File: src/rtl/uart_pkg.sv
// Shared UART definitions: transmit FSM states and default link parameters
// used by both the transmit and receive paths.
package uart_pkg;

  typedef enum logic [1:0] {
    IDLE  = 2'd0,
    START = 2'd1,
    DATA  = 2'd2,
    STOP  = 2'd3
  } tx_state_e;

  localparam int DEFAULT_CLKS_PER_BIT = 868;
  localparam int DEFAULT_DATA_BITS    = 8;

  // Index width for a counter over n items, never narrower than one bit.
  function automatic int idx_width(input int n);
    return (n > 1) ? $clog2(n) : 1;
  endfunction

endpackage

File: src/rtl/uart_baud_cnt.sv
// Wrapping bit-period counter: counts 0..CLKS_PER_BIT-1 while enabled and
// flags the last clock of each bit period.
module uart_baud_cnt import uart_pkg::*; #(
  parameter int CLKS_PER_BIT = DEFAULT_CLKS_PER_BIT,
  parameter int CNT_W        = $clog2(CLKS_PER_BIT)
) (
  input  logic             clk,
  input  logic             rst,
  input  logic             en,
  input  logic             clr,
  output logic [CNT_W-1:0] cnt,
  output logic             bit_end
);

  localparam logic [CNT_W-1:0] CNT_MAX = CNT_W'(CLKS_PER_BIT - 1);

  logic [CNT_W-1:0] cnt_q, cnt_d;

  assign bit_end = (cnt_q == CNT_MAX);
  assign cnt     = cnt_q;

  always_comb begin
    cnt_d = cnt_q;
    if (clr) begin
      cnt_d = '0;
    end else if (en) begin
      cnt_d = bit_end ? '0 : cnt_q + 1'b1;
    end
  end

  always_ff @(posedge clk or posedge rst) begin
    if (rst) begin
      cnt_q <= '0;
    end else begin
      cnt_q <= cnt_d;
    end
  end

endmodule

File: src/rtl/uart_tx_core.sv
// 8N1-style UART transmitter: accepts a word over valid/ready and shifts it
// out LSB-first framed by one start and one stop bit.
module uart_tx_core import uart_pkg::*; #(
  parameter int CLKS_PER_BIT = DEFAULT_CLKS_PER_BIT,
  parameter int DATA_BITS    = DEFAULT_DATA_BITS
) (
  input  logic                 clk,
  input  logic                 rst,
  input  logic [DATA_BITS-1:0] tx_data,
  input  logic                 tx_valid,
  output logic                 tx_ready,
  output logic                 tx,
  output logic                 tx_busy,
  output logic                 tx_done
);

  localparam int CNT_W = $clog2(CLKS_PER_BIT);
  localparam int IDX_W = idx_width(DATA_BITS);
  // tx_done is registered, so it is raised one count before the final one.
  localparam logic [CNT_W-1:0] DONE_CNT = CNT_W'(CLKS_PER_BIT - 2);
  localparam logic [IDX_W-1:0] LAST_IDX = IDX_W'(DATA_BITS - 1);

  tx_state_e            state_q, state_d;
  logic [DATA_BITS-1:0] shift_q, shift_d;
  logic [IDX_W-1:0]     idx_q, idx_d;
  logic                 tx_q, tx_d;
  logic                 ready_q, ready_d;
  logic                 busy_q, busy_d;
  logic                 done_q, done_d;
  logic [CNT_W-1:0]     cnt;
  logic                 bit_end;
  logic                 accept;

  assign accept   = tx_valid & ready_q;
  assign tx       = tx_q;
  assign tx_ready = ready_q;
  assign tx_busy  = busy_q;
  assign tx_done  = done_q;

  uart_baud_cnt #(
    .CLKS_PER_BIT(CLKS_PER_BIT),
    .CNT_W       (CNT_W)
  ) u_baud (
    .clk    (clk),
    .rst    (rst),
    .en     (busy_q),
    .clr    (accept),
    .cnt    (cnt),
    .bit_end(bit_end)
  );

  always_comb begin
    state_d = state_q;
    shift_d = shift_q;
    idx_d   = idx_q;
    case (state_q)
      IDLE: begin
        if (accept) begin
          shift_d = tx_data;
          state_d = START;
        end
      end
      START: begin
        if (bit_end) begin
          idx_d   = '0;
          state_d = DATA;
        end
      end
      DATA: begin
        if (bit_end) begin
          shift_d = shift_q >> 1;
          idx_d   = idx_q + 1'b1;
          if (idx_q == LAST_IDX) begin
            state_d = STOP;
          end
        end
      end
      STOP: begin
        if (bit_end) begin
          state_d = IDLE;
        end
      end
      default: state_d = IDLE;
    endcase
  end

  // Outputs are decoded from the next state and then registered.
  always_comb begin
    tx_d = 1'b1;
    case (state_d)
      START:   tx_d = 1'b0;
      DATA:    tx_d = shift_d[0];
      default: tx_d = 1'b1;
    endcase
    ready_d = (state_d == IDLE);
    busy_d  = (state_d != IDLE);
    done_d  = (state_q == STOP) && (cnt == DONE_CNT);
  end

  always_ff @(posedge clk or posedge rst) begin
    if (rst) begin
      state_q <= IDLE;
      shift_q <= '0;
      idx_q   <= '0;
      tx_q    <= 1'b1;
      ready_q <= 1'b1;
      busy_q  <= 1'b0;
      done_q  <= 1'b0;
    end else begin
      state_q <= state_d;
      shift_q <= shift_d;
      idx_q   <= idx_d;
      tx_q    <= tx_d;
      ready_q <= ready_d;
      busy_q  <= busy_d;
      done_q  <= done_d;
    end
  end

endmodule

File: config.mk
export PLATFORM = asap7
export DESIGN_NAME = uart_tx_core
export DESIGN_NICKNAME = d
export VERILOG_FILES = /design/src/rtl/uart_pkg.sv /design/src/rtl/uart_baud_cnt.sv /design/src/rtl/uart_tx_core.sv
export SDC_FILE = /design/constraint.sdc
export NUM_CORES = 1
export LEC_CHECK = 0
export ABC_AREA = 1
export ABC_CLOCK_PERIOD_IN_PS = 930
export BUFFER_PORTS_ARGS = -buffer_cell BUFx2_ASAP7_75t_R
export CELL_PAD_IN_SITES_DETAIL_PLACEMENT = 1
export CELL_PAD_IN_SITES_GLOBAL_PLACEMENT = 1
export CORE_MARGIN = 1
export CORE_UTILIZATION = 46
export CORNER = WC
export CTS_BUF_LIST = BUFx16f_ASAP7_75t_R
export DETAILED_ROUTE_END_ITERATION = 10
export GPL_ROUTABILITY_DRIVEN = 0
export PLACE_DENSITY_LB_ADDON = 0.1
export SETUP_SLACK_MARGIN = 10.0
export SYNTH_ARGS = -nofsm -noshare
export SYNTH_HDL_FRONTEND = slang
export SYNTH_SLANG_ARGS = --single-unit
File: constraint.sdc
# times in ps, capacitances in fF
create_clock -name clk -period 930 [get_ports clk]
set_input_delay 93 -clock clk [delete_from_list [all_inputs] [get_ports clk]]
set_output_delay 93 -clock clk [all_outputs]
set_load 5 [all_outputs]
* Word level (Yosys, flattened, before mapping)
Index checks and enable logic that the tools add are counted.
** Operators by class
- Bitwise operators :: 1
- Equal/unequal tests :: 11
- $add $sub $neg :: 2
- Reductions and logical operators :: 9
- Multiplexer cells :: 16
** Operators with widths (count)
- two-way mux 10 bit :: 3
- equality test 10 bit (second input constant) :: 2
- two-way mux 8 bit :: 2
- case mux 8 bit (2 select lines) :: 1
- adder 10 x 1 -> 10 bit (second input constant) :: 1
- two-way mux 2 bit :: 5
- case mux 2 bit (4 select lines) :: 1
- nonzero test 2 bit :: 4
- equality test 2 bit (second input constant) :: 3
- two-way mux 3 bit :: 2
- case mux 3 bit (2 select lines) :: 1
- AND reduction 3 bit :: 2
- equality test 2 x 1 -> 1 bit (second input constant) :: 2
- zero test 2 bit :: 2
- inequality test 2 x 1 -> 1 bit (second input constant) :: 2
- adder 3 x 1 -> 3 bit (second input constant) :: 1
- equality test 3 bit (second input constant) :: 1
- inequality test 2 bit (second input constant) :: 1
- case mux 1 bit (2 select lines) :: 1
- AND 1 bit :: 1
- logical AND 1 bit :: 1
** Storage, ports and cells
- Logic and storage cells :: 48
- Register bits :: 27
- Input bits :: 11

* Logic depth before layout (Yosys ltp)
Gate-level depths: netlist (run 1).
- Depth in word-level cells :: 6
- Mapped depth :: 10
- Mapped depth without buffers :: 10

* Cells and area by module
A second synthesis (run 1) with hierarchy kept.
** Unflattened totals
- Cells, all modules :: 183
- Area, all modules :: 24.903 µm²
** By module, submodules not included
- uart_tx_core :: cells an instance 107, times used 1, seq. area each 6.444 µm², area an instance 15.149 µm²
- uart_baud_cnt :: cells an instance 76, times used 1, seq. area each 3.791 µm², area an instance 9.754 µm²

* Worst setup path after synthesis (run 1)
No wires, ideal clock.
- Path kind :: flip-flop to flip-flop
- Start :: register ready_q, in the netlist tx_ready
- End :: register u_baud.cnt_q[8], in the netlist u_baud.cnt[8]
- Setup slack :: 525.4 ps
- Setup time :: 36.2 ps
- Arrival :: 368.3 ps
- Path buffers :: 0
- Stages on the path, launching flop included :: 8
- Cells stage by stage :: DFFASRHQNx1 -> INVx1 -> AO21x1 -> NAND2x1 -> NOR2x1 -> NAND3x1 -> AND2x2 -> NOR2x1
** On the way
- Cells in the longest elaborated chain, start to end :: 2
- Elaborated cells between the ends (all ways) :: 3
- Classes of those cells :: mux (1); bitwise (1); reduce/logical (1)
** RTL lines
- from (decl) :: line uart_tx_core.sv:27 : logic ready_q, ready_d;
- from (signal assigned) :: line uart_tx_core.sv:114 : ready_q <= ready_d;
- AND 1 bit * :: line uart_tx_core.sv:34 : assign accept = tx_valid & ready_q;
- two-way mux 10 bit / nonzero test 2 bit (equally long branches)
- to (signal assigned) :: line uart_baud_cnt.sv:35 : cnt_q <= cnt_d;
- to (decl) :: line uart_baud_cnt.sv:17 : logic [CNT_W-1:0] cnt_q, cnt_d;
Every way passes the cells marked *; elsewhere a longest branch is shown, timed or not.
A chain may end at the register's enable or synchronous reset.

* Final worst setup path (run 1)
- Start :: register u_baud.cnt_q[0], in the netlist u_baud.cnt[0]
- End :: register u_baud.cnt_q[6], in the netlist u_baud.cnt[6]
** On the way
- Cells in the longest elaborated chain, start to end :: 4
- Elaborated cells between the ends (all ways) :: 5
- Classes of those cells :: add/sub (1); eq/ne (1); mux (3)
** RTL lines
- adder 10 x 1 -> 10 bit / equality test 10 bit (equally long branches) :: line uart_baud_cnt.sv:27, uart_baud_cnt.sv:19
- two-way mux 10 bit * :: line uart_baud_cnt.sv:27 : cnt_d = bit_end ? '0 : cnt_q + 1'b1;
- two-way mux 10 bit * :: line uart_baud_cnt.sv:26 : end else if (en) begin
- two-way mux 10 bit * :: line uart_baud_cnt.sv:24 : if (clr) begin
Every way passes the cells marked *; elsewhere a longest branch is shown, timed or not. The select of a mux whose other input is x is not followed.

==> results of run 1 <==
==> power groups by stage <==
stage               combinational (W)  clock [W]  sequential (W)
global route                0.0000272  0.0000290       0.0000323
CTS                         0.0000258  0.0000282       0.0000319
global placement            0.0000252          0       0.0000321
finish                      0.0000256  0.0000278       0.0000319
floorplan                   0.0000233          0       0.0000317
detailed placement          0.0000256          0       0.0000323
==> Yosys cell counts (all sizes together), types with 2 or more instances <==
library cell	instances	area, um2
INV	39	1.85
OAI21	8	0.933
NOR2	13	1.43
AO21	20	1.75
AND2	8	0.700
OA21	4	0.408
DFFASRHQN	27	10.2
BUF	2	0.146
AOI21	4	0.467
XOR2	2	0.321
AND4	5	0.554
NAND3	3	0.612
NAND2	11	1.14
AND3	10	0.875
==> worst max-delay path by stage <==
stage,slack (ps),endpoint,depth (start not counted)
after floorplan,525,u_baud.cnt[8]$_DFFE_PP0P_,7
after global placement,517,u_baud.cnt[8]$_DFFE_PP0P_,7
after detailed placement,507,u_baud.cnt[6]$_DFFE_PP0P_,7
after CTS,504,u_baud.cnt[6]$_DFFE_PP0P_,7
after global routing,489,u_baud.cnt[6]$_DFFE_PP0P_,7
final,504,u_baud.cnt[6]$_DFFE_PP0P_,7
==> sequential cells by signal, indices dropped and copies added, names as in the netlist <==
name	flops
shift_q	8
state_q	2
u_baud.cnt	10
tx_busy	1
tx_ready	1
tx	1
idx_q	3
tx_done	1
==> cells by family (layout without fill, tap and decap cells) <==
kind of cell / count (synthesis) / in the layout / synth area share, %
xor gates and xnor gates: 2 / 2 / 1.47
and+or+nand+nor: 51 / 51 / 24.7
DFF: 27 / 27 / 47.0
buffers and inverters: 41 / 58 / 9.16
other: 1 / 27 / 0.201
AOI/OAI and AO/OA: 38 / 38 / 17.5
==> critical path, cell delays in order (launching register included) <==
cell         delay [ps]
DFFASRHQNx1         116
NOR2x2               45
AND3x1               54
NAND2x1              28
NOR2x1               48
INVx1                36
OAI21x1              23
AND3x1               42
==> layer usage <==
| metal | vias up | part of all wire (%) |
|---|---|---|
| M7 | - | 0 |
| M6 | 0 | 0 |
| M5 | 0 | 2.3 |
| M4 | 10 | 8.7 |
| M3 | 67 | 52 |
| M2 | 795 | 36 |
| M1 | 559 | - |
==> per-stage QoR <==
| step | instances | power [W] |
|---|---|---|
| detailed placement | 249 | 0.0000579 |
| CTS | 253 | 0.0000859 |
| floorplan | 186 | 0.0000549 |
| finish | 253 | 0.0000853 |
| global route | 253 | 0.0000885 |
| global placement | 249 | 0.0000573 |
==> layout make-up <==
type                            count  area [um2]
Fill cell                         343        19.5
Sequential cell                    27        10.2
Multi-Input combinational cell     91        9.52
Inverter                           39        1.85
Tap cell                           50        1.46
Tie cell                           27        1.18
Timing Repair Buffer               15        1.09
Clock buffer                        3       0.962
Clock inverter                      1      0.0875
==> flow_summary.yaml, run 1 <==
run_status:
  status: "finished clean"
critical_path:
  cp.arrival_ps: 446
  r2r_start: "u_baud.cnt[0]$_DFFE_PP0P_"
  r2r_slack_ps: 504
  worst-setup-path-type: "flop to flop"
  critical_path.max_fanout: 6
  reg2reg_to: "u_baud.cnt[6]$_DFFE_PP0P_"
  start_kind: "flop"
  crit_required_ps: 950
  worst_setup_path_end_kind: "flop"
  ff2ff_path_depth: 7
  cp-startpoint: "u_baud.cnt[0]$_DFFE_PP0P_"
pwr:
  netSwitchingPower_w: 0.0000300
  seq_power_share_pct: 37.4
  powerDensity_nw_per_um2: 3230
  leakagePower_nw: 273
  power_frac_clock_pct: 32.6
  combPwrFrac_pct: 30.0
  switching_share_pct: 35.2
  p_int_w: 0.0000550
  ir_worst_vdd_v: 0.00109
clock_tree:
  cts_sinks: 27
  clk_pin_slew_ps: 18
  cts_max_path_buffers: 2
  cts_inserted_buffers: 3
  ctsHoldBuffers: 0
  cts_tree: "done"
  h-tree-depth: 1
  post_cts_resized: 0
  cts_root_buf: "BUFx16f"
  clkLatencyLatePin_ps: 53
  cts_setup_buffers: 0
grt:
  grt_pass1_vias: 1475
  m2_usage_pct: 14.1
  grt_max_degree: 28
  grt_busiest_layer: "M3"
  grt_overflow: 0
  grt_use_m4_pct: 1.69
  grt_first_pass_wirelength_um: 663
  use_m3_pct: 14.5
  globalRouteTotalUtil_pct: 6.69
detailed_routing:
  routedWlPerCell_um: 1.55
  wl_um: 392
  ant_nets: 0
  dr_wl_m4_um: 34
  drc: 0
  drt_iter0_drc: 10
  drt_pass1_iterations: 2
  wl_m2_um: 143
  vias: 1431
  wl_m3_um: 205
  vias_per_cell: 5.66
sta:
  hold_violations: 0
  maxSlewHeadroom_pct: 41.6
  skew_ps: 3.37
  timing.hold.ws_ps: 76.5
  fmax_mhz: 2350
  setup_viol: 0
  fin_ws_ps: 504
  setup-tns-final_ps: 0
  slew_viol_final: 0
  fin_crit_ps: 426
  tightest_slew_ps: 187
  min_period_over_period_pct: 45.8
  rsz0062_at_grt: "no"
finish:
  post-route-cell-area_um2: 26.4
  nets: 215
  drive_gt1_share_pct: 24.6
  num_antenna_cells: 0
  final_cell_mix: "INVx1 (35), DFFASRHQNx1 (27), TIEHIx1 (27)"
  layout_commonest_cell: "INVx1"
  areaGrowthSynthToFinish_pct: 21.1
  utilization_pct: 57.5
floorplanning:
  dieArea_um2: 78.9
  start_util_pct: 47.5
  die_x_um: 8.88
  ios: 15
  die_h_um: 8.88
  std_cell_rows: 25
  core_area_um2: 45.9
run:
  cap_viol_max_count: 0
placement:
  io_buffers: 14
  placedInstanceArea_um2: 25.3
  dpl.hpwl_um: 303
  dp_worst_setup_slack_ps: 507
min_path:
  min_to: "shift_q[7]$_DFFE_PP0P_"
  worstHoldStart: "tx_data[7]"
  min-delay-path-class: "input port to flop"
  hold_depth: 2
synthesis:
  syn-instance-count: 160
  ys_types: 25
  netlist_area_um2: 21.8
  yosys_warnings: 1
  async_flop_share_pct: 100
  synth-seq-cells: 27
  avgSynthCellArea_um2: 0.136
  yosysSeqAreaShare_pct: 47.0
  ys.flop_type: "DFFASRHQNx1"
(Power assumes the default switching activity.)
==> inputs of run 2 (changes only) <==
--- a/config.mk
+++ b/config.mk
@@ -6,7 +6,7 @@
 export NUM_CORES = 1
 export LEC_CHECK = 0
 export ABC_AREA = 1
-export ABC_CLOCK_PERIOD_IN_PS = 930
+export ABC_CLOCK_PERIOD_IN_PS = 410
 export BUFFER_PORTS_ARGS = -buffer_cell BUFx2_ASAP7_75t_R
 export CELL_PAD_IN_SITES_DETAIL_PLACEMENT = 1
 export CELL_PAD_IN_SITES_GLOBAL_PLACEMENT = 1
==> constraint.sdc (replaced) <==
# times in ps, capacitances in fF
create_clock -name clk -period 410 [get_ports clk]
set_input_delay 41 -clock clk [delete_from_list [all_inputs] [get_ports clk]]
set_output_delay 41 -clock clk [all_outputs]
set_load 5 [all_outputs]
==> run 2 against run 1 <==
  * Global-route usage hardly changed
  * Sequential share of layout area is 1.5 points lower
  * Largest power group is now combinational cells
  * Via count is 4.3% higher
  * Flip-flop and latch count stayed put
  * Maximum frequency is 8.3% higher
  * Wire length is 4.6% higher
  * Clock skew hardly changed
  * Clock power is 120% higher
  * Cell count is 5.1% higher
  * Largest cell class unchanged
  * Total power is 140% higher
  * Critical path depth is 4 higher
==> flow_summary.yaml, run 2 (synthesis gave the netlist of run 1 again) <==
pwr:
  power_frac_clock_pct: 30.0
  switching_share_pct: 35.1
  netSwitchingPower_w: 0.0000715
  power.total_w: 0.000204
  ir_worst_vdd_v: 0.00241
  leakagePower_nw: 296
  combPwrFrac_pct: 36.2
  p_int_w: 0.000132
  seq_power_share_pct: 33.8
  powerDensity_nw_per_um2: 7420
critical_path:
  crit_required_ps: 430
  worst-setup-path-type: "flop to flop"
  start_kind: "flop"
  critical_path.max_fanout: 3
  worst_setup_path_end_kind: "flop"
  cp.arrival_ps: 414
placement:
  io_buffers: 14
  dpl.cell_count: 256
  dpl.hpwl_um: 314
  placedInstanceArea_um2: 25.9
sta:
  rsz0062_at_grt: "yes"
  slew_viol_final: 0
  setup-tns-final_ps: 0
  maxSlewHeadroom_pct: 34.6
  fmax_mhz: 2540
  tightest_slew_ps: 209
  min_period_over_period_pct: 96.0
  skew_ps: 3.41
  setup_viol: 0
  fin_crit_ps: 394
  hold_violations: 0
finish:
  multi_input_area_um2: 9.64
  post-route-cell-area_um2: 27.5
  finalNonFillerCells: 266
  layout.area.seq_um2: 10.2
  fill_cells: 354
  utilization_pct: 59.8
  largest_reg_flops: 10
  final_cell_mix: "INVx1 (34), DFFASRHQNx1 (27), TIEHIx1 (27)"
  nets: 228
  drive_gt1_share_pct: 30.6
  layout_commonest_cell: "INVx1"
  areaGrowthSynthToFinish_pct: 26.0
  num_antenna_cells: 0
run:
  cap_viol_max_count: 0
grt:
  grt_overflow: 0
  grt_first_pass_wirelength_um: 664
  grt_max_degree: 16
  globalRouteTotalUtil_pct: 6.70
  grt_pass1_vias: 1470
floorplanning:
  core_area_um2: 45.9
  std_cell_rows: 25
  ios: 15
  dieArea_um2: 78.9
  die_x_um: 8.88
  start_util_pct: 47.5
  die_h_um: 8.88
clock_tree:
  ctsHoldBuffers: 0
  clkLatencyLatePin_ps: 52
  clk_pin_slew_ps: 17
  cts_sinks: 27
  h-tree-depth: 1
  cts_root_buf: "BUFx16f"
  cts_inserted_buffers: 3
  cts_tree: "done"
  cts_max_path_buffers: 2
run_status:
  status: "finished clean"
detailed_routing:
  wl_um: 410
  routedWlPerCell_um: 1.54
  vias: 1492
  drt_iter0_drc: 27
  ant_nets: 0
  vias_per_cell: 5.61
  drc: 0
  drt_pass1_iterations: 3
min_path:
  min-delay-path-class: "input port to flop"
-- run 2: changes by cell type in the layout (fill, tap and decap cells not counted), sizes merged --
cell and change:
BUF +13
-- run 2: worst max-delay path, cell delays in order, from the launching register on --
cell	delay, ps
DFFASRHQNx1	106
NOR2x2	28
INVx3	16
NOR2x2	23
INVx3	16
NOR2x2	26
BUFx3	34
BUFx2	28
AOI21x1	19
OAI21x1	19
OAI21x1	27
NAND2x2	19
-- run 2: what timing repair did --
item	in CTS	in global routing
resized for setup	0	2
setup endpoints to repair	1	11
setup buffers	1	5
pin swaps	0	5
-- run 2: area by class of cell --
| type | count | area share [%] |
|---|---|---|
| repair buffers | 28 | 7.54 |
| multi-input cells | 91 | 35.1 |
| tie cells | 27 | 4.30 |
| clock inverters | 1 | 0.159 |
| clock buffers | 3 | 3.50 |
| well taps | 50 | 5.31 |
| flip-flops and latches | 27 | 37.3 |
| inverters | 39 | 6.85 |
-- run 2: power by group through the flow --
stage / logic (W) / clock network (W) / registers [W]
detailed placement: 0.0000667 / 0 / 0.0000706
floorplan: 0.0000529 / 0 / 0.0000722
global placement: 0.0000650 / 0 / 0.0000704
global route: 0.0000773 / 0.0000634 / 0.0000693
finish: 0.0000738 / 0.0000611 / 0.0000688
CTS: 0.0000690 / 0.0000617 / 0.0000692
-- run 2: stage by stage --
step                      hold WS, ps  setup slack, ps
after floorplan                  52.6             12.8
after global placement           79.6             17.9
after detailed placement         81.6             11.7
after CTS                        25.8             13.1
after global routing             26.1             5.22
final                            25.8             16.4
-- run 2: worst paths after layout --
path / startpoint / cells past startpoint / slack (ps) / to
min reg2reg: shift_q[0]$_DFF_PP0_ / 1 / 85 / shift_q[0]$_DFF_PP0_
min in group asynchronous: rst / 2 / 43 / u_baud.cnt[8]$_DFFE_PP0P_
max in group asynchronous: rst / 3 / 240 / state_q[0]$_DFF_PP0_
max reg2reg: u_baud.cnt[5]$_DFFE_PP0P_ / 11 / 16 / tx$_DFF_PP1_
min: tx_data[7] / 2 / 26 / shift_q[7]$_DFFE_PP0P_
max: u_baud.cnt[5]$_DFFE_PP0P_ / 11 / 16 / tx$_DFF_PP1_
-- run 2: layer usage --
| layer | share of wire (%) | vias up | routed length [um] | GRT usage (%) |
|---|---|---|---|---|
| M7 | 0 | - | 0 | 0 |
| M4 | 7.3 | 10 | 30 | 1.85 |
| M2 | 38 | 842 | 155 | 14.4 |
| M3 | 52 | 55 | 214 | 14.1 |
| M1 | - | 585 | - | - |
| M6 | 0 | 0 | 0 | 0 |
| M5 | 2.2 | 0 | 9 | 2.16 |
==> inputs of run 3 (changes only) <==
--- a/config.mk
+++ b/config.mk
@@ -10,13 +10,13 @@
 export BUFFER_PORTS_ARGS = -buffer_cell BUFx2_ASAP7_75t_R
 export CELL_PAD_IN_SITES_DETAIL_PLACEMENT = 1
 export CELL_PAD_IN_SITES_GLOBAL_PLACEMENT = 1
+export CORE_ASPECT_RATIO = 1.2
 export CORE_MARGIN = 1
 export CORE_UTILIZATION = 46
 export CORNER = WC
 export CTS_BUF_LIST = BUFx16f_ASAP7_75t_R
 export DETAILED_ROUTE_END_ITERATION = 10
-export GPL_ROUTABILITY_DRIVEN = 0
-export PLACE_DENSITY_LB_ADDON = 0.1
+export PLACE_DENSITY_LB_ADDON = 0.15
 export SETUP_SLACK_MARGIN = 10.0
 export SYNTH_ARGS = -nofsm -noshare
 export SYNTH_HDL_FRONTEND = slang
==> run 3 against run 2 <==
  * Critical path depth down 3
  * Count of clock-buffer cells in the layout unchanged
  * Combinational power shrank 3.7%
  * Cell count up 0.75%
  * First-iteration DRC count fell by 37%
  * Global-route usage about the same
  * Via count down 1.7%
  * Sequential share of layout area is 0.079 points higher
  * Total power is 1.6% lower
  * Flip-flop and latch count stayed put
  * Clock power is 1% lower
  * Largest cell class unchanged
  * Largest power group unchanged
  * Highest routed layer unchanged
==> flow_summary.yaml, run 3 (synthesis gave the netlist of run 1 again) <==
run_status:
  status: "finished clean"
placement:
  io_buffers: 14
  dpl.cell_count: 261
  gp_congestion: 0.504
  placedInstanceArea_um2: 26.1
  dpl.hpwl_um: 324
critical_path:
  crit_required_ps: 431
  cp_slowest_cell: "DFFASRHQNx1"
  max_stage_delay_ps: 109
  critPathTopFamily: "simple AND/OR/NAND/NOR gates"
  crit_chain: "AND2x2 -> NAND3x2 -> NOR2x2 -> NAND2x1 -> XOR2x2 -> NOR2x2 -> INVx6 -> NAND2x2"
  worst-setup-path-type: "flop to flop"
  start_kind: "flop"
  crit_path_frequent_cell: "NOR2x2"
  cp.arrival_ps: 406
  critical_path.max_fanout: 4
  worst_setup_path_end_kind: "flop"
  critical_path.n_buffers_inverters: 1
sta:
  min_period_over_period_pct: 93.9
  slew_viol_final: 0
  skew_ps: 2.72
  fmax_mhz: 2600
  tightest_slew_ps: 130
  maxSlewHeadroom_pct: 59.4
  setup-tns-final_ps: 0
  rsz0062_at_grt: "no"
  fin_crit_ps: 385
  hold_violations: 0
  setup_viol: 0
floorplanning:
  core_area_um2: 45.3
  die_x_um: 8.28
  ios: 15
  std_cell_rows: 27
  dieArea_um2: 79.0
  start_util_pct: 48.1
  die_h_um: 9.54
clock_tree:
  clkLatencyLatePin_ps: 51
  cts_tree: "done"
  h-tree-depth: 1
  ctsHoldBuffers: 0
  cts_sinks: 27
  clk_pin_slew_ps: 17
  cts_max_path_buffers: 2
  cts_root_buf: "BUFx16f"
  cts_inserted_buffers: 3
detailed_routing:
  wl_um: 393
  drt_iter0_drc: 17
  drt_pass1_iterations: 2
  routedWlPerCell_um: 1.47
  vias_per_cell: 5.47
  vias: 1467
  drc: 0
  ant_nets: 0
grt:
  grt_pass1_vias: 1545
  grt_first_pass_wirelength_um: 673
  grt_overflow: 0
  globalRouteTotalUtil_pct: 6.72
  grt_max_degree: 20
finish:
  finalNonFillerCells: 268
  layout_commonest_cell: "INVx1"
  utilization_pct: 60.5
  nets: 226
  layout.area.seq_um2: 10.2
  num_antenna_cells: 0
  multi_input_area_um2: 9.65
  areaGrowthSynthToFinish_pct: 25.8
  fill_cells: 359
  drive_gt1_share_pct: 29.9
  final_cell_mix: "INVx1 (35), DFFASRHQNx1 (27), TIEHIx1 (27)"
  largest_reg_flops: 10
  post-route-cell-area_um2: 27.4
pwr:
  powerDensity_nw_per_um2: 7310
  ir_worst_vdd_v: 0.00229
  leakagePower_nw: 290
min_path:
  min-delay-path-class: "input port to asynchronous set/reset pin"
run:
  cap_viol_max_count: 0
[run 3: routing by layer]
layer  part of all wire (%)  wire, um  global-route usage [%]
M2                       34       133                    12.8
M3                       61       239                    16.6
M7                        0         0                       0
M5                      2.0         8                    1.50
M6                        0         0                       0
M4                      3.1        12                    1.06
[run 3: layout make-up]
class	instances	share of cell area, %
tie cells	27	4.31
multi-input cells	91	35.2
clock buffers	3	3.51
well taps	54	5.74
repair buffers	26	6.91
inverters	39	6.81
flip-flops and latches	27	37.3
clock inverters	1	0.160
[run 3: what timing repair did]
item,CTS,global route
setup endpoints to repair,0,5
setup buffers,0,3
resized for setup,0,2
[run 3: stage by stage]
stage	hold slack, ps	total power (W)	setup WS (ps)
2_1_floorplan	52.6	0.000125	12.8
3_3_place_gp	76.2	0.000137	23.6
3_5_place_dp	76.7	0.000139	16.6
4_1_cts	18.5	0.000200	14.1
5_1_grt	21.9	0.000208	10.1
6_report	16.1	0.000201	24.9
[run 3: where the power goes]
part           switching (W)  total (W)  leakage [nW]  internal, W
clock              0.0000204  0.0000604          21.6    0.0000400
sequential        0.00000972  0.0000690          58.5    0.0000592
combinational      0.0000396  0.0000711           210    0.0000313
[run 3: worst paths after layout]
kind / startpoint / endpoint / slack [ps] / depth (start not counted)
max: u_baud.cnt[2]$_DFFE_PP0P_ / tx$_DFF_PP1_ / 25 / 8
min: rst / shift_q[6]$_DFFE_PP0P_ / 16 / 2
max reg2reg: u_baud.cnt[2]$_DFFE_PP0P_ / tx$_DFF_PP1_ / 25 / 8
min reg2reg: shift_q[0]$_DFF_PP0_ / shift_q[0]$_DFF_PP0_ / 86 / 1
max in group asynchronous: rst / tx_done$_DFF_PP0_ / 259 / 3
min in group clk: tx_data[7] / shift_q[7]$_DFFE_PP0P_ / 23 / 2
